[src/rtl/cwru_transceiver_rx.sv]
// Serial byte receiver: two-flop synchronizer, mid-bit sampling FSM, framing check, hex display.
// Define CWRU_RX_PARITY_EN to compile in the even-parity bit between data and stop.
module cwru_transceiver_rx #(
  parameter int CLKS_PER_BIT = 5208
) (
  input  logic       CLK,
  input  logic       RST,
  input  logic       RX_IN,
  output logic [7:0] RX_DATA,
  output logic       RX_VALID,
  output logic       RX_ERR,
  output logic [6:0] HEX0
);

  localparam int            CW        = $clog2(CLKS_PER_BIT);
  localparam logic [CW-1:0] BIT_LAST  = CW'(CLKS_PER_BIT - 1);
  localparam logic [CW-1:0] HALF_LAST = CW'(CLKS_PER_BIT / 2 - 1);
  localparam logic [6:0]    SEG_DASH  = 7'b0111111;

  typedef enum logic [2:0] {
    IDLE,
    START,
    DATA,
`ifdef CWRU_RX_PARITY_EN
    PARITY,
`endif
    STOP
  } state_t;

  state_t        state, state_nxt;
  logic          rx_meta, rx_s, rx_prev;
  logic [1:0]    flush;
  logic          armed;
  logic [CW-1:0] cnt, cnt_nxt;
  logic [2:0]    bit_cnt, bit_nxt;
  logic [7:0]    shift, shift_nxt;
  logic          par_err, par_err_nxt;
  logic          load, err;

  function automatic logic [6:0] seg_decode(input logic [3:0] d);
    case (d)
      4'h0: seg_decode = 7'b1000000;
      4'h1: seg_decode = 7'b1111001;
      4'h2: seg_decode = 7'b0100100;
      4'h3: seg_decode = 7'b0110000;
      4'h4: seg_decode = 7'b0011001;
      4'h5: seg_decode = 7'b0010010;
      4'h6: seg_decode = 7'b0000010;
      4'h7: seg_decode = 7'b1111000;
      4'h8: seg_decode = 7'b0000000;
      4'h9: seg_decode = 7'b0010000;
      4'hA: seg_decode = 7'b0001000;
      4'hB: seg_decode = 7'b0000011;
      4'hC: seg_decode = 7'b1000110;
      4'hD: seg_decode = 7'b0100001;
      4'hE: seg_decode = 7'b0000110;
      default: seg_decode = 7'b0001110;
    endcase
  endfunction

  always_comb begin
    // NOTE: every output of this block gets a default first, so no path can infer a latch.
    state_nxt   = state;
    cnt_nxt     = cnt;
    bit_nxt     = bit_cnt;
    shift_nxt   = shift;
    par_err_nxt = par_err;
    load        = 1'b0;
    err         = 1'b0;
    case (state)
      IDLE: begin
        // armed blocks a line that was already low when reset released
        if (armed && rx_prev && !rx_s) begin
          state_nxt   = START;
          cnt_nxt     = '0;
          bit_nxt     = '0;
          par_err_nxt = 1'b0;
        end
      end
      START: begin
        if (cnt == HALF_LAST) begin
          cnt_nxt   = '0;
          state_nxt = rx_s ? IDLE : DATA;
        end else begin
          cnt_nxt = cnt + 1'b1;
        end
      end
      DATA: begin
        if (cnt == BIT_LAST) begin
          cnt_nxt   = '0;
          shift_nxt = {rx_s, shift[7:1]};
          bit_nxt   = bit_cnt + 1'b1;
          if (bit_cnt == 3'd7) begin
`ifdef CWRU_RX_PARITY_EN
            state_nxt = PARITY;
`else
            state_nxt = STOP;
`endif
          end
        end else begin
          cnt_nxt = cnt + 1'b1;
        end
      end
`ifdef CWRU_RX_PARITY_EN
      PARITY: begin
        if (cnt == BIT_LAST) begin
          cnt_nxt     = '0;
          par_err_nxt = (rx_s != ^shift);
          state_nxt   = STOP;
        end else begin
          cnt_nxt = cnt + 1'b1;
        end
      end
`endif
      STOP: begin
        if (cnt == BIT_LAST) begin
          cnt_nxt   = '0;
          state_nxt = IDLE;
          if (rx_s && !par_err) load = 1'b1;
          else                  err  = 1'b1;
        end else begin
          cnt_nxt = cnt + 1'b1;
        end
      end
      default: state_nxt = IDLE;
    endcase
  end

  always_ff @(posedge CLK) begin
    // NOTE: sequential state uses non-blocking assignments so all flops update from pre-edge values.
    if (RST) begin
      rx_meta  <= 1'b1;
      rx_s     <= 1'b1;
      rx_prev  <= 1'b1;
      flush    <= 2'b00;
      armed    <= 1'b0;
      state    <= IDLE;
      cnt      <= '0;
      bit_cnt  <= '0;
      shift    <= '0;
      par_err  <= 1'b0;
      RX_DATA  <= 8'h00;
      RX_VALID <= 1'b0;
      RX_ERR   <= 1'b0;
      HEX0     <= SEG_DASH;
    end else begin
      rx_meta  <= RX_IN;
      rx_s     <= rx_meta;
      rx_prev  <= rx_s;
      // rx_s carries the reset value until the synchronizer has flushed twice
      flush    <= {flush[0], 1'b1};
      if (flush[1] && rx_s) armed <= 1'b1;
      state    <= state_nxt;
      cnt      <= cnt_nxt;
      bit_cnt  <= bit_nxt;
      shift    <= shift_nxt;
      par_err  <= par_err_nxt;
      RX_VALID <= load;
      RX_ERR   <= err;
      if (load)     RX_DATA <= shift;
      if (RX_VALID) HEX0    <= seg_decode(RX_DATA[3:0]);
    end
  end

endmodule

[config.mk]
export PLATFORM = ihp-sg13g2
export DESIGN_NAME = cwru_transceiver_rx
export DESIGN_NICKNAME = d
export VERILOG_FILES = /design/src/rtl/cwru_transceiver_rx.sv
export SDC_FILE = /design/constraint.sdc
export NUM_CORES = 1
export LEC_CHECK = 0
export ABC_AREA = 1
export BUFFER_PORTS_ARGS = -buffer_cell sg13g2_buf_2
export CORE_AREA = 24 24 122 125
export CTS_CLUSTER_DIAMETER = 120
export DETAILED_ROUTE_END_ITERATION = 6
export DIE_AREA = 0 0 146 149
export PLACE_DENSITY = 0.67
export REMOVE_ABC_BUFFERS = 1
export SYNTH_ARGS = -nofsm -noshare
export SYNTH_HDL_FRONTEND = slang
export SYNTH_SLANG_ARGS = --single-unit
[constraint.sdc]
create_clock -name CLK -period 1.3 [get_ports CLK]
set_input_delay 0.065 -clock CLK [delete_from_list [all_inputs] [get_ports CLK]]
set_output_delay 0.065 -clock CLK [all_outputs]
set_load 0.005 [all_outputs]
# Word-level counts from Yosys, hierarchy flattened
# Memory sizes are Yosys's and may differ from the RTL's. A register that Yosys moved wholly into a read port is not among the register bits.
# Cells that the tools add are included.
[word_totals]
ff_bits = 43
romBits = 112
inputBits = 3
output_inout_bits = 17
wordCells = 61
mem_count = 1
[mem_list]
columns = ["memory", "depth", "word_bits", "read_ports", "rd_ports_with_merged_regs", "wr", "line_no", "rtl"]
rows = [
  ["(no name shown)", 16, 7, 1, 1, 0, "41", "case (d)"],
]
[op_classes]
addsub = 2
n_eq_ne = 11
n_mux = 19
bitwise_logic = 2
n_reduce_logical = 13
[op_table]
columns = ["op", "count"]
rows = [
  ["13-bit 2-to-1 mux", 3],
  ["13-bit case mux with 3 select lines", 1],
  ["3-bit 2-to-1 mux", 7],
  ["13-bit by 1-bit adder with 13-bit output, second input constant", 1],
  ["13-bit by 12-bit == test with 1-bit output, second input constant", 1],
  ["13-bit == test, second input constant", 1],
  ["3-bit case mux with 4 select lines", 1],
  ["2-bit != test, second input constant", 5],
  ["3-bit by 2-bit == test with 1-bit output, second input constant", 2],
  ["3-bit case mux with 2 select lines", 1],
  ["1-bit 2-to-1 mux", 5],
  ["5-bit AND reduction", 1],
  ["2-bit AND reduction", 2],
  ["3-bit by 1-bit adder with 3-bit output, second input constant", 1],
  ["3-bit by 1-bit == test with 1-bit output, second input constant", 1],
  ["3-bit == test, second input constant", 1],
  ["1-bit logical AND", 3],
  ["3-bit zero test", 1],
  ["3-bit AND reduction", 1],
  ["3-bit nonzero test", 1],
  ["3-bit OR reduction", 1],
  ["2-bit 2-to-1 mux", 1],
  ["1-bit NOT", 2],
  ["2-bit nonzero test", 1],
  ["2 further kinds", 2],
]

# Logic depth before layout (Yosys ltp)
[logic_depth]
depth_word = 4
ltp_mapped = 11
depth_no_buf = 11

# Worst setup path before layout
# OpenSTA, ideal clock, no wires.
[synth_timing]
path_kind = "register to register"
start = "reg cnt[0]"
end = "reg state[0]"
setup_ps = 124
t_arrival_ps = 920
required_ps = 1176
slack_ps = 255
path_stages_with_launch = 11
n_path_buf = 0
synth_period_minus_slack_ps = 1045
path_cell_list = "dfrbpq_1 -> nand2_2 -> nor2_2 -> inv_2 -> nor2_2 -> nand2_2 -> nor2_2 -> inv_4 -> nand2_2 -> nand2b_2 -> a21oi_2"
[synth_via]
elab_chain_cells = 3
word_cells_on_any_way = 6
classes_between = "eq/ne: 5; reduce/logical: 1"
[synth_lines]
columns = ["item", "line_no", "rtl"]
rows = [
  ["start: declaration", "34", "logic [CW-1:0] cnt, cnt_nxt;"],
  ["start signal: assignment", "154", "cnt <= cnt_nxt;"],
  ["13-bit == test or 13-bit by 12-bit == test with 1-bit output (tied branches)", "89, 116, 81", ""],
  ["2-bit != test (no line)", "--", ""],
  ["5-bit AND reduction (no line) *", "--", ""],
  ["end signal: assignment", "153", "state <= state_nxt;"],
  ["end: declaration", "30", "state_t state, state_nxt;"],
]
# Mark *: on every way between the ends. The rest lies on a longest branch, timed or not.
# A chain may end at the register's enable or synchronous reset.

# Worst setup path after layout
[layout_timing]
start = "reg cnt[0]"
end = "reg RX_DATA[5]"
[layout_via]
elab_chain_cells = 3
[layout_lines]
columns = ["item", "line_no", "rtl"]
rows = [
  ["13-bit == test", "116", "if (cnt == BIT_LAST) begin"],
  ["1-bit 2-to-1 mux", "116", ""],
  ["1-bit 2-to-1 mux", "70", "case (state)"],
  ["end signal: assignment", "160", "if (load) RX_DATA <= shift;"],
  ["end: declaration", "9", "output logic [7:0] RX_DATA,"],
]
# No other way between the ends.

==> reports/qor.yml <==
outcome:
  status: "finished, final reports clean"
detailed_routing:
  antenna_left: 0
  detailroute.via_count: 2064
  routedWlPerCell_um: 18.7
  first_pass_iters: 4
  drt-metal2-wl_mm: 4.03
  dr.first_iter.drc_count: 98
  routed_via_density: 5.23
  postRouteWirelength_mm: 7.38
  routed-wl-metal4_um: 123
  drc_errors: 0
  metal3_length_mm: 3.23
synth:
  ys_seq_elements: 49
  dominantRegCellSynth: "sg13g2_dfrbpq_1"
  ys_warn_count: 1
  synth_sequential_area_ratio_pct: 53.3
  syn-instance-count: 303
  synth.avg_cell_area_um2: 14.9
  synth.cell_area_um2: 4510
  synth.lib_cells_used.distinct: 29
setup_path:
  worst-setup-path-type: "reg -> reg"
  arrival_ps: 1280
  critical_path_peak_fanout: 6
  worst_setup_path_startpoint: "cnt[0]"
  worst-endpoint-required_ps: 1410
  timing.critical_path.to_type: "flip-flop"
  critical_path.slowest_cell: "sg13g2_dfrbpq_1"
  critical-path-max-stage-delay_ps: 220
  cpLargestDelayFamily: "simple AND/OR/NAND/NOR gates"
  path_cells: "nand2_2, nor2_2, inv_2, nor2_2, nand2_2, inv_2, buf_1, nand4_1, a21oi_1"
  crit-reg2reg-launch: "cnt[0]"
  timing.critical_path.from_type: "flip-flop"
  critical_path_buf_inv_count: 3
global_route:
  antenna_violations_before_repair: 0
  wire_length_of_the_first_global_routing_pass_mm: 12.2
  gr-usage-all-layers_pct: 4.99
  first_global_vias: 2096
  grt_start_max_net_pins: 9
  grt.overflow.total: 0
place:
  gp_congestion: 0.487
  place_hpwl_mm: 5.62
  numPortBuffers: 19
  dp_worst_setup_slack_ps: 81.4
floorplan:
  die-area_um2: 21800
  core_footprint_um2: 9620
  initial_utilization_pct: 46.8
  n_tap_cell: 0
  core.rowCount: 26
  boundaryPins: 20
  fp.dieH_um: 149
  die_width_um: 146
sta:
  setup_violations_final: 0
  worstMarginPinSlew_ps: 176
  relSlewSlack_pct: 93.0
  finClkSkew_ps: 5.93
  fanout_violations: 0
  fin_crit_sh_pct: 90.1
  timing.fmax_mhz: 854
  final_setup_tns_ps: 0
  final_hold_viol_count: 0
  rsz0062_at_grt: "no"
  postLayoutSetupSlackWorst_ps: 129
  slew_viol_final: 0
  hold_slack_ps: 10.7
  final_period_minus_worst_setup_slack_ps: 1170
clock_tree:
  ctsLongestPathBuffers: 2
  htreeDepth: 3
  clock_tree.root_cell: "sg13g2_buf_4"
  number_of_buffers_added_by_the_clock_tree_synthesis_step: 9
  tritoncts: "done"
  clkSinkCount: 49
  insertion_delay_ps: 240
  clk_transition_reported_paths_ps: 50
cells_and_area:
  antenna_cells: 0
  drive_gt1_share_pct: 11.6
  final.fill_count: 564
  final_nets: 393
  area_growth_syn_to_layout_pct: 16.7
power:
  maximum_vdd_drop_v: 0.00396
  leakagePower_nw: 285
  power_density_nw_per_um2: 509
min_path:
  min_path_type: "in -> reg"
  worst_min_delay_path_startpoint: "RST"
job:
  timing.max_cap.violations: 0
[Yosys cell counts, types with 2 or more instances]
cell type / count / area, um^2
sg13g2_and2_1: 2 / 18.1
sg13g2_a21oi_1: 37 / 336
sg13g2_nand2_2: 4 / 43.5
sg13g2_nand4_1: 12 / 131
sg13g2_nand3_1: 13 / 118
sg13g2_nand2_1: 68 / 494
sg13g2_nand2b_1: 3 / 27.2
sg13g2_dfrbpq_1: 49 / 2400
sg13g2_nor2b_1: 5 / 45.4
sg13g2_and3_1: 2 / 25.4
sg13g2_nor3_1: 7 / 63.5
sg13g2_inv_2: 2 / 14.5
sg13g2_buf_1: 5 / 36.3
sg13g2_o21ai_1: 18 / 163
sg13g2_inv_1: 26 / 142
sg13g2_nor2_2: 3 / 32.7
sg13g2_nor2_1: 35 / 254
[flip-flops by register name (all words and copies together) (netlist names)]
signal,flops
cnt,13
RX_DATA,8
shift,8
HEX0,7
bit_cnt,3
flush,2
state,2
RX_ERR,1
RX_VALID,1
armed,1
rx_meta,1
rx_prev,1
rx_s,1
[path summary, 6_finish.rpt]
check / end / slack (ps) / depth (start not counted)
max: RX_DATA[5] / 130 / 9
min: state[1] / 10 / 2
max reg2reg: RX_DATA[5] / 130 / 9
min reg2reg: flush[1] / 260 / 1
[area by class of cell]
type / instances / area [um^2] / share of cell area [%]
tie: 49 / 356 / 6.76
multi-input combinational: 216 / 1850 / 35.2
timing repair buffer: 36 / 310 / 5.90
sequential: 49 / 2400 / 45.7
inverter: 29 / 172 / 3.28
clock buffer: 9 / 131 / 2.48
clock inverter: 7 / 38.1 / 0.725
[layer usage]
metal	GRT usage (%)	part of all wire, %	vias up
Metal1	-	-	1166
Metal2	12.7	55	873
Metal3	7.81	44	25
Metal4	0.0646	1.7	0
Metal5	0	0	-
[cells by family (layout without fill, tap and decap cells)]
logic type | after synthesis | count (layout) | synth area share (%)
simple gates | 158 | 158 | 29.0
xor+xnor | 1 | 1 | 0.322
other cells | 1 | 49 | 0.161
compound gates | 57 | 57 | 11.7
buf+inv | 37 | 81 | 5.56
flops | 49 | 49 | 53.3
[report_power, final]
group	switching (W)	internal, W
logic	0.0000452	0.0000145
registers	0.00000341	0.00200
clock network	0.000338	0.000271
[stage by stage]
stage	util (%)	cells	cell area, um^2	total power, W
after floorplan	-	343	4770	0.00207
after global placement	52.5	376	5050	0.00209
after detailed placement	52.5	376	5050	0.00209
after CTS	54.4	393	5230	0.00270
after global routing	54.6	395	5260	0.00278
final	54.6	395	5260	0.00268
[worst reg2reg max path, stage by stage (launching register included)]
cell and delay (ps):
sg13g2_dfrbpq_1 220, sg13g2_nand2_2 80, sg13g2_nor2_2 120, sg13g2_inv_2 60
sg13g2_nor2_2 60, sg13g2_nand2_2 70, sg13g2_inv_2 60, sg13g2_buf_1 140
sg13g2_nand4_1 140, sg13g2_a21oi_1 100
[cells in the final DEF (no fill, tap or decap), types with 2 or more instances in the layout]
cell type / instances
sg13g2_nand2_1: 68
sg13g2_tiehi: 49
sg13g2_dfrbpq_1: 48
sg13g2_a21oi_1: 37
sg13g2_nor2_1: 35
sg13g2_inv_1: 32
sg13g2_buf_2: 22
sg13g2_o21ai_1: 18
sg13g2_nand3_1: 13
sg13g2_buf_1: 13
sg13g2_nand4_1: 12
sg13g2_buf_4: 9
sg13g2_nor3_1: 7
sg13g2_nor2b_1: 5
sg13g2_nand2_2: 4
sg13g2_nor2_2: 3
sg13g2_nand2b_1: 3
sg13g2_inv_2: 2
sg13g2_inv_4: 2
sg13g2_and3_1: 2
sg13g2_and2_1: 2
[timing repair]
action,in CTS,in global routing
endpoints found under the hold margin,1,0
gates resized for setup,0,4
setup buffers,0,2
hold buffers,1,0
endpoints found under the setup margin,0,10
Power figures use the tool's default switching activity.
